File: src/rtl/div_pkg.sv
// Shared types and helpers for divided-clock monitors.
package div_pkg;

    typedef enum logic [1:0] {
        IDLE  = 2'd0,
        ARM   = 2'd1,
        TRACK = 2'd2
    } mon_state_e;

    // Absolute difference without wrap: larger minus smaller.
    function automatic logic [31:0] abs_diff(input logic [31:0] a, input logic [31:0] b);
        return (a >= b) ? (a - b) : (b - a);
    endfunction

endpackage

File: src/rtl/div_ratio_monitor_if.sv
// Stimulus/status bundle between a divider under test and its ratio monitor.
interface div_ratio_monitor_if #(
    parameter int unsigned CNT_W = 8,
    parameter int unsigned ERR_W = 8
);
    logic             div_in;
    logic             err_clr;
    logic [CNT_W-1:0] period;
    logic [CNT_W-1:0] high_time;
    logic             meas_valid;
    logic             locked;
    logic             err;
    logic [ERR_W-1:0] err_count;
    logic             timeout;

    modport master (
        output div_in, err_clr,
        input  period, high_time, meas_valid, locked, err, err_count, timeout
    );

    modport slave (
        input  div_in, err_clr,
        output period, high_time, meas_valid, locked, err, err_count, timeout
    );
endinterface

File: src/rtl/edge_det.sv
// Registers the previous sample and flags rising/falling edges of a clk-synchronous signal.
module edge_det (
    input  logic clk,
    input  logic rst_n,
    input  logic sig,
    output logic rise_c,
    output logic fall_c
);
    logic prev_q;
    logic prev_d;

    always_comb begin
        prev_d = sig;
    end

    always_ff @(posedge clk) begin
        if (!rst_n) prev_q <= 1'b0;
        else        prev_q <= prev_d;
    end

    assign rise_c = sig & ~prev_q;
    assign fall_c = ~sig & prev_q;
endmodule

File: src/rtl/div_ratio_monitor.sv
// Measures period and high time of a divided clock, checks them against expected
// values within a tolerance, and reports lock, sticky error and timeout status.
module div_ratio_monitor
    import div_pkg::*;
#(
    parameter int unsigned CNT_W      = 8,
    parameter int unsigned EXP_PERIOD = 9,
    parameter int unsigned EXP_HIGH   = 5,
    parameter int unsigned TOL        = 1,
    parameter int unsigned LOCK_COUNT = 4,
    parameter int unsigned ERR_W      = 8
) (
    input  logic                clk,
    input  logic                rst_n,
    div_ratio_monitor_if.slave  mon
);
    localparam int unsigned      GR_W    = $clog2(LOCK_COUNT + 1);
    localparam logic [CNT_W-1:0] CNT_MAX = '1;
    localparam logic [ERR_W-1:0] ERR_MAX = '1;
    localparam logic [GR_W-1:0]  GR_LOCK = GR_W'(LOCK_COUNT);

    logic rise_c;
    logic unused_fall_c;

    edge_det u_edge_det (
        .clk    (clk),
        .rst_n  (rst_n),
        .sig    (mon.div_in),
        .rise_c (rise_c),
        .fall_c (unused_fall_c)
    );

    mon_state_e       state_q, state_d;
    logic [CNT_W-1:0] per_cnt_q, per_cnt_d;
    logic [CNT_W-1:0] hi_cnt_q, hi_cnt_d;
    logic [CNT_W-1:0] period_q, period_d;
    logic [CNT_W-1:0] high_time_q, high_time_d;
    logic [GR_W-1:0]  good_run_q, good_run_d;
    logic [ERR_W-1:0] err_count_q, err_count_d;
    logic             meas_valid_q, meas_valid_d;
    logic             locked_q, locked_d;
    logic             err_q, err_d;
    logic             timeout_q, timeout_d;
    logic             good_c;
    logic             bad_c;

    assign good_c = (abs_diff(32'(per_cnt_q), 32'(EXP_PERIOD)) <= 32'(TOL)) &&
                    (abs_diff(32'(hi_cnt_q),  32'(EXP_HIGH))   <= 32'(TOL));

    // Next-state, counters and status; bad events are applied last so they win over err_clr.
    always_comb begin
        state_d      = state_q;
        per_cnt_d    = per_cnt_q;
        hi_cnt_d     = hi_cnt_q;
        period_d     = period_q;
        high_time_d  = high_time_q;
        good_run_d   = good_run_q;
        err_count_d  = err_count_q;
        meas_valid_d = 1'b0;
        locked_d     = locked_q;
        err_d        = err_q;
        timeout_d    = 1'b0;
        bad_c        = 1'b0;

        if (mon.err_clr) begin
            err_d       = 1'b0;
            err_count_d = '0;
        end

        case (state_q)
            IDLE: begin
                if (rise_c) begin
                    state_d   = ARM;
                    per_cnt_d = CNT_W'(1);
                    hi_cnt_d  = CNT_W'(1);
                end
            end
            ARM, TRACK: begin
                if (rise_c) begin
                    state_d      = TRACK;
                    per_cnt_d    = CNT_W'(1);
                    hi_cnt_d     = CNT_W'(1);
                    period_d     = per_cnt_q;
                    high_time_d  = hi_cnt_q;
                    meas_valid_d = 1'b1;
                    if (good_c) begin
                        if (good_run_q != GR_LOCK) good_run_d = good_run_q + GR_W'(1);
                        if (good_run_d == GR_LOCK) locked_d = 1'b1;
                    end else begin
                        bad_c = 1'b1;
                    end
                end else if (per_cnt_q == CNT_MAX) begin
                    state_d   = IDLE;
                    per_cnt_d = '0;
                    hi_cnt_d  = '0;
                    timeout_d = 1'b1;
                    bad_c     = 1'b1;
                end else begin
                    per_cnt_d = per_cnt_q + CNT_W'(1);
                    if (mon.div_in) hi_cnt_d = hi_cnt_q + CNT_W'(1);
                end
            end
            default: state_d = IDLE;
        endcase

        if (bad_c) begin
            good_run_d = '0;
            locked_d   = 1'b0;
            err_d      = 1'b1;
            if (err_count_d != ERR_MAX) err_count_d = err_count_d + ERR_W'(1);
        end
    end

    always_ff @(posedge clk) begin
        if (!rst_n) begin
            state_q      <= IDLE;
            per_cnt_q    <= '0;
            hi_cnt_q     <= '0;
            period_q     <= '0;
            high_time_q  <= '0;
            good_run_q   <= '0;
            err_count_q  <= '0;
            meas_valid_q <= 1'b0;
            locked_q     <= 1'b0;
            err_q        <= 1'b0;
            timeout_q    <= 1'b0;
        end else begin
            state_q      <= state_d;
            per_cnt_q    <= per_cnt_d;
            hi_cnt_q     <= hi_cnt_d;
            period_q     <= period_d;
            high_time_q  <= high_time_d;
            good_run_q   <= good_run_d;
            err_count_q  <= err_count_d;
            meas_valid_q <= meas_valid_d;
            locked_q     <= locked_d;
            err_q        <= err_d;
            timeout_q    <= timeout_d;
        end
    end

    assign mon.period     = period_q;
    assign mon.high_time  = high_time_q;
    assign mon.meas_valid = meas_valid_q;
    assign mon.locked     = locked_q;
    assign mon.err        = err_q;
    assign mon.err_count  = err_count_q;
    assign mon.timeout    = timeout_q;
endmodule

File: src/flat_wrapper.sv
// flat-port wrapper written by rule: the top's interface ports become plain ports
module div_ratio_monitor_flat import div_pkg::*;
#(
    parameter int unsigned CNT_W      = 8,
    parameter int unsigned EXP_PERIOD = 9,
    parameter int unsigned EXP_HIGH   = 5,
    parameter int unsigned TOL        = 1,
    parameter int unsigned LOCK_COUNT = 4,
    parameter int unsigned ERR_W      = 8
)
  (clk, rst_n, mon_div_in, mon_err_clr, mon_period, mon_high_time, mon_meas_valid, mon_locked, mon_err, mon_err_count, mon_timeout);
  div_ratio_monitor_if #(.CNT_W(CNT_W), .ERR_W(ERR_W)) mon_i ();
  input  logic clk;
  input  logic rst_n;
  input wire logic [$bits(mon_i.div_in)-1:0] mon_div_in;
  input wire logic [$bits(mon_i.err_clr)-1:0] mon_err_clr;
  output wire logic [$bits(mon_i.period)-1:0] mon_period;
  output wire logic [$bits(mon_i.high_time)-1:0] mon_high_time;
  output wire logic [$bits(mon_i.meas_valid)-1:0] mon_meas_valid;
  output wire logic [$bits(mon_i.locked)-1:0] mon_locked;
  output wire logic [$bits(mon_i.err)-1:0] mon_err;
  output wire logic [$bits(mon_i.err_count)-1:0] mon_err_count;
  output wire logic [$bits(mon_i.timeout)-1:0] mon_timeout;
  assign mon_i.div_in = mon_div_in;
  assign mon_i.err_clr = mon_err_clr;
  assign mon_period = mon_i.period;
  assign mon_high_time = mon_i.high_time;
  assign mon_meas_valid = mon_i.meas_valid;
  assign mon_locked = mon_i.locked;
  assign mon_err = mon_i.err;
  assign mon_err_count = mon_i.err_count;
  assign mon_timeout = mon_i.timeout;
  div_ratio_monitor #(.CNT_W(CNT_W), .EXP_PERIOD(EXP_PERIOD), .EXP_HIGH(EXP_HIGH), .TOL(TOL), .LOCK_COUNT(LOCK_COUNT), .ERR_W(ERR_W)) u_core (.clk(clk), .rst_n(rst_n), .mon(mon_i));
endmodule
File: config.mk
export PLATFORM = asap7
export DESIGN_NAME = div_ratio_monitor_flat
export DESIGN_NICKNAME = d
export VERILOG_FILES = /design/src/rtl/div_pkg.sv /design/src/rtl/div_ratio_monitor_if.sv /design/src/rtl/edge_det.sv /design/src/rtl/div_ratio_monitor.sv /design/src/flat_wrapper.sv
export SDC_FILE = /design/constraint.sdc
export NUM_CORES = 1
export LEC_CHECK = 0
export ABC_AREA = 1
export BUFFER_PORTS_ARGS = -buffer_cell BUFx2_ASAP7_75t_R
export CAP_MARGIN = 30
export CORE_MARGIN = 1
export CORE_UTILIZATION = 37
export CORNER = TC
export DETAILED_ROUTE_END_ITERATION = 6
export SLEW_MARGIN = 30
export SYNTH_ARGS = -nofsm -noshare
export SYNTH_HDL_FRONTEND = slang
export SYNTH_SLANG_ARGS = --single-unit
File: constraint.sdc
# times in ps, capacitances in fF
create_clock -name clk -period 327 [get_ports clk]
set_input_delay 65.4 -clock clk [delete_from_list [all_inputs] [get_ports clk]]
set_output_delay 65.4 -clock clk [all_outputs]
set_load 1 [all_outputs]
==> impl_metrics.py, run 1 <==
metrics = {
    "floorplanning": {
        "fp.dieH_um": 12.9,
        "design.core.area_um2": 117,
        "die_area_um2": 167,
        "ios": 32,
        "die_x_um": 12.9,
        "fp-row-count": 40,
        "start_util": 0.376,
    },
    "timing": {
        "rsz0062_at_grt": "no",
        "finalSetupViolCount": 0,
        "period_needed_ps": 273,
        "fmax_mhz": 3660,
        "tns_ps": 0,
        "whs_ps": 29.7,
        "fin_crit_sh": 0.835,
        "hold_violations": 0,
        "slew_viol_final": 0,
        "skew_ps": 3.78,
        "tightest_slew_ps": 132,
        "relSlewSlack": 0.586,
    },
    "grt": {
        "grt_max_degree": 36,
        "grt_pass1_wl_mm": 1.26,
        "track_usage": 0.0596,
        "grt_pass1_vias": 2710,
        "overflow": 0,
    },
    "detailed_routing": {
        "m2Wirelength_um": 337,
        "wl_per_cell_um": 1.61,
        "drt-vias-per-instance": 5.96,
        "route.vias.total": 2841,
        "drt_wl_total_um": 768,
        "drt-pass1-iter-count": 3,
        "post-route-drc-count": 0,
        "drt_iter0_markers": 64,
        "dr_wl_m4_um": 40,
        "dr_wl_m3_um": 364,
        "ant_nets": 0,
    },
    "yosys": {
        "synth.top_cell.area_share": 0.331,
        "synth_compound_area_frac": 0.214,
        "yosys.area_share.simple": 0.329,
        "synth.avg_cell_area_um2": 0.122,
        "synth_area_um2": 44.0,
        "ys_seq_area_frac": 0.331,
        "synthCells": 362,
        "syn_nets": 366,
        "synthArstFlopShare": 0,
        "yosys_warnings": 1,
        "yosysTopAreaCell": "DFFHQNx1",
        "synth_ff_type": "DFFHQNx1",
        "ys_ff_latch": 50,
        "synthTopCellsByArea": "DFFHQNx1, NOR2x1, OA21x2, NAND2x1, OAI21x1",
        "synth_adder_area_share": 0,
        "yosysUniqueCellTypes": 27,
        "synth_comb_area_leader": "simple AND/OR/NAND/NOR gates",
        "yosys.area_share.xor_xnor": 0.0368,
        "yosysMostFrequentCell": "NOR2x1",
        "synth_commonest_cells": "NOR2x1, INVx1, DFFHQNx1",
    },
    "power_and_ir_drop": {
        "power_density_nw_per_um2": 7060,
        "p_int_mw": 0.246,
        "switching_share": 0.285,
        "pwr-share-seq": 0.558,
        "power_switching_mw": 0.0981,
        "vdd.ir_drop.worst_mv": 3.80,
        "power_mw": 0.345,
        "clkPwrFrac": 0.274,
        "cellLeakagePower_nw": 44.6,
        "pwr-share-comb": 0.168,
    },
    "cells_and_area": {
        "layout-drive-gt1-share": 0.295,
        "ff_latch_area_um2": 14.6,
        "synthToLayoutAreaGrowth_pct": 10.9,
        "fill_cells": 619,
        "num_antenna_cells": 0,
        "multiInputGateArea_um2": 25.5,
        "final_util": 0.416,
        "nNetsFinal": 400,
    },
    "cts": {
        "clock_sink_count": 50,
        "cts_buffers": 5,
        "cts_tree": "built",
        "cts-htree-levels": 2,
        "ctsRootBufferMaster": "BUFx4",
        "clk_transition_reported_paths_ps": 28,
        "ctsResizeCount": 0,
        "cts_buffer_depth": 2,
        "insertion_delay_ps": 60,
        "cts_setup_buffers": 0,
        "cts_hold_buf": 0,
    },
    "critical_path": {
        "crit_path_start_kind": "flip-flop",
        "critical-path-top-cell-by-count": "NOR2x2",
        "slowest_delay_ps": 77,
        "critical_path_class": "reg -> reg",
        "arrival_ps": 328,
        "critPathMaxFanout": 7,
        "crit_family": "simple AND/OR/NAND/NOR gates",
        "crit_chain": "XNOR2x1 > NOR2x2 > INVx1 > AOI21x1 > NOR2x2 > NAND2x2 > NOR2x1",
        "path_buf_inv": 1,
        "cp-end-kind": "flip-flop",
        "cpMaxStageDelayCell": "DFFHQNx1",
        "critPathRequiredTime_ps": 382,
    },
    "placement": {
        "dp_hpwl_um": 579,
        "port_buffers": 31,
        "gp_congestion": 0.562,
    },
    "worst_hold_path": {
        "hold_class": "in -> reg",
    },
    "outcome": {
        "outcome": "completed",
    },
    "run": {
        "maxCapViolCount": 0,
    },
}
-- layout make-up --
| class | count | share of cell area |
|---|---|---|
| Timing Repair Buffer | 40 | 0.0624 |
| Inverter | 58 | 0.0529 |
| Clock buffer | 7 | 0.0134 |
| Clock inverter | 1 | 0.00149 |
| Tap cell | 80 | 0.0478 |
| Sequential cell | 50 | 0.299 |
| Multi-Input combinational cell | 241 | 0.523 |
-- sequential cells by signal, indices dropped and copies added (netlist names) --
register	cells
u_core.mon.locked	1
u_core.mon.high_time	8
u_core.mon.period	8
u_core.mon.meas_valid	1
u_core.state_q	2
u_core.good_run_q	3
u_core.u_edge_det.prev_q	1
u_core.mon.err_count	8
u_core.per_cnt_q	8
u_core.hi_cnt_q	8
u_core.mon.timeout	1
u_core.mon.err	1
-- routing by layer --
layer / up-vias / share of wire / GRT usage
M7: - / 0 / 0
M6: 0 / 0 / 0
M5: 0 / 0.034 / 0.0194
M4: 27 / 0.052 / 0.0188
M3: 84 / 0.47 / 0.116
M2: 1537 / 0.44 / 0.138
M1: 1193 / - / -
-- final timing paths --
check	startpoint	end	slack, ps	depth (start not counted)
setup / recovery	u_core.state_q[0]	u_core.good_run_q[0]	54	7
hold reg to reg	u_core.mon.high_time[0]	u_core.mon.high_time[0]	53	1
hold / removal	mon_div_in	u_core.u_edge_det.prev_q	30	2
setup reg to reg	u_core.state_q[0]	u_core.good_run_q[0]	54	7
-- cell usage in the layout, fill, tap and decap left out --
master / count
BUFx2: 33
AND3x1: 5
OR3x1: 2
NAND3x1: 9
INVx1: 55
OA211x2: 1
XOR2x2: 7
NAND3x2: 1
DFFHQNx1: 50
NOR3x1: 4
OAI21x1: 25
OR2x2: 1
AND2x2: 6
NOR2x2: 7
BUFx4: 5
INVx3: 1
NAND2x2: 5
XNOR2x2: 2
OA21x2: 34
NAND2x1: 38
NOR2x1: 64
AOI21x1: 17
AND4x2: 2
AO21x1: 9
OAI22x1: 1
BUFx3: 9
XNOR2x1: 1
INVx2: 3
-- power by group through the flow --
stage / Sequential, mW / Combinational (mW) / Clock [mW]
final: 0.192 / 0.0579 / 0.0944
after global routing: 0.193 / 0.0612 / 0.103
after CTS: 0.192 / 0.0587 / 0.0968
after detailed placement: 0.200 / 0.0585 / 0
after global placement: 0.200 / 0.0581 / 0
after floorplan: 0.200 / 0.0481 / 0
-- through the flow --
stage                     std cells  worst slack (ps)  cell area (um^2)
after global routing            477              41.9              48.8
after floorplan                 362              60.6              44.0
final                           477              54.0              48.8
after detailed placement        469              38.6              48.1
after global placement          469              43.6              48.1
after CTS                       477              52.6              48.8
-- kinds of logic after synthesis --
group / after synthesis
simple gates: 144
compound gates: 87
buf+inv: 71
flops: 50
xor+xnor: 10
(Power assumes the default switching activity.)
==> run 2, diff against run 1 <==
==> constraint.sdc (replaced) <==
# times in ps, capacitances in fF
create_clock -name clk -period 255 [get_ports clk]
set_input_delay 51 -clock clk [delete_from_list [all_inputs] [get_ports clk]]
set_output_delay 51 -clock clk [all_outputs]
set_load 1 [all_outputs]
==> impl_metrics.py, run 2 (synthesis gave the netlist of run 1 again) <==
metrics = {
    "critical_path": {
        "crit_path_start_kind": "flip-flop",
        "arrival_ps": 300,
        "critPathMaxFanout": 5,
        "critical-path-top-cell-by-count": "OAI21x1",
        "slowest_delay_ps": 74,
        "crit_chain": "XNOR2x1 > NOR2x2 > OAI21x1 > BUFx3 > AOI21x1 > OAI21x1 > NOR2x1",
        "critPathRequiredTime_ps": 301,
        "cp-end-kind": "flip-flop",
        "cpMaxStageDelayCell": "DFFHQNx1",
        "critical_path_class": "reg -> reg",
        "regToRegSetupSlack_ps": 0.8,
    },
    "detailed_routing": {
        "drt-vias-per-instance": 5.71,
        "drt-pass1-iter-count": 4,
        "drt_wl_total_um": 798,
        "wl_per_cell_um": 1.52,
        "post-route-drc-count": 0,
        "ant_nets": 0,
        "route.vias.total": 3005,
        "drt_iter0_markers": 30,
    },
    "timing": {
        "fmax_mhz": 3930,
        "period_needed_ps": 254,
        "hold_violations": 0,
        "relSlewSlack": 0.624,
        "slew_viol_final": 0,
        "fin_crit_sh": 0.997,
        "rsz0062_at_grt": "yes",
        "skew_ps": 3.92,
        "whs_ps": 31.0,
        "tns_ps": 0,
        "setup_slack_ps": 0.755,
        "tightest_slew_ps": 120,
        "finalSetupViolCount": 0,
    },
    "run": {
        "maxCapViolCount": 0,
    },
    "cts": {
        "clock_sink_count": 50,
        "ctsRootBufferMaster": "BUFx4",
        "cts_hold_buf": 0,
        "clk_transition_reported_paths_ps": 27,
        "cts_buffer_depth": 2,
        "cts_tree": "built",
        "cts_buffers": 5,
        "insertion_delay_ps": 59,
        "cts-htree-levels": 2,
    },
    "power_and_ir_drop": {
        "vdd.ir_drop.worst_mv": 3.97,
        "pwr-share-comb": 0.190,
        "cellLeakagePower_nw": 54.5,
        "p_int_mw": 0.345,
        "power_density_nw_per_um2": 8750,
        "power_switching_mw": 0.127,
        "switching_share": 0.268,
        "clkPwrFrac": 0.288,
        "pwr-share-seq": 0.521,
    },
    "placement": {
        "gp_congestion": 0.558,
        "preCtsSetupSlack_ps": -8.18,
        "port_buffers": 31,
        "dp_hpwl_um": 615,
        "dp_cells": 507,
    },
    "cells_and_area": {
        "synthToLayoutAreaGrowth_pct": 22.5,
        "mostFrequentLayoutCells": "NOR2x1, INVx1, BUFx3, DFFHQNx1, NAND2x1",
        "num_antenna_cells": 0,
        "layout-drive-gt1-share": 0.383,
        "fin_cells": 526,
        "nNetsFinal": 449,
        "final_common_cell": "NOR2x1",
        "final_util": 0.460,
    },
    "grt": {
        "overflow": 0,
        "grt_pass1_vias": 2955,
        "grt_max_degree": 36,
        "track_usage": 0.0611,
        "grt_pass1_wl_mm": 1.32,
    },
    "floorplanning": {
        "design.core.area_um2": 117,
        "die_x_um": 12.9,
        "fp.dieH_um": 12.9,
        "start_util": 0.376,
        "die_area_um2": 167,
        "ios": 32,
        "fp-row-count": 40,
    },
    "outcome": {
        "outcome": "completed",
    },
    "worst_hold_path": {
        "hold_class": "in -> reg",
    },
}
-- run 2: cell types whose count changed in the layout (fill, tap and decap cells not counted), sizes merged --
cell,previous run,this run
NAND2,43,44
INV,59,58
BUF,47,96
-- run 2: power groups by stage --
stage          logic, mW  clock network, mW  registers, mW
4_1_cts           0.0895              0.140          0.246
2_1_floorplan     0.0621                  0          0.256
5_1_grt           0.0945              0.146          0.246
3_3_place_gp      0.0850                  0          0.256
3_5_place_dp      0.0852                  0          0.256
6_report          0.0899              0.136          0.246
-- run 2: final cells by class --
type,count,area [um^2]
well taps,80,2.33
inverters,58,2.62
clock buffers,8,0.904
repair buffers,88,7.65
fillers,633,63.3
flip-flops and latches,50,14.6
multi-input cells,242,25.9
-- run 2: what timing repair did --
item | 4_1_cts | 5_1_grt
pin swaps | 4 | 25
gates resized for setup | 3 | 3
gates cloned | 0 | 1
setup buffers | 8 | 2
endpoints found under the setup margin | 11 | 42
-- run 2: metrics by stage --
step | cell area (um^2) | power (mW)
after floorplan | 44.1 | 0.318
after global placement | 51.8 | 0.341
after detailed placement | 51.8 | 0.341
after CTS | 53.6 | 0.476
after global routing | 54.0 | 0.487
final | 54.0 | 0.472
-- run 2: worst paths after layout --
path / startpoint / to / cells past startpoint
worst min register to register: u_core.mon.period[4] / u_core.mon.period[4] / 1
worst min-delay path: mon_div_in / u_core.u_edge_det.prev_q / 3
worst max-delay path: u_core.state_q[1] / u_core.hi_cnt_q[7] / 7
worst max register to register: u_core.state_q[1] / u_core.hi_cnt_q[7] / 7
-- run 2: worst max-delay path, delay by kind of cell, from the launching register on --
| family | cells | cell delay [ps] |
|---|---|---|
| flip-flops | 1 | 74 |
| XOR/XNOR | 1 | 44 |
| AO/OA/AOI/OAI | 3 | 54 |
| buffers and inverters | 1 | 32 |
| AND/OR/NAND/NOR | 2 | 36 |
-- run 2: layer usage --
layer	global-route usage	share of wire	wire, um
M7	0	0	0
M6	0	0	0
M5	0.0189	0.031	25
M4	0.0164	0.059	47
M3	0.120	0.47	375
M2	0.143	0.44	350
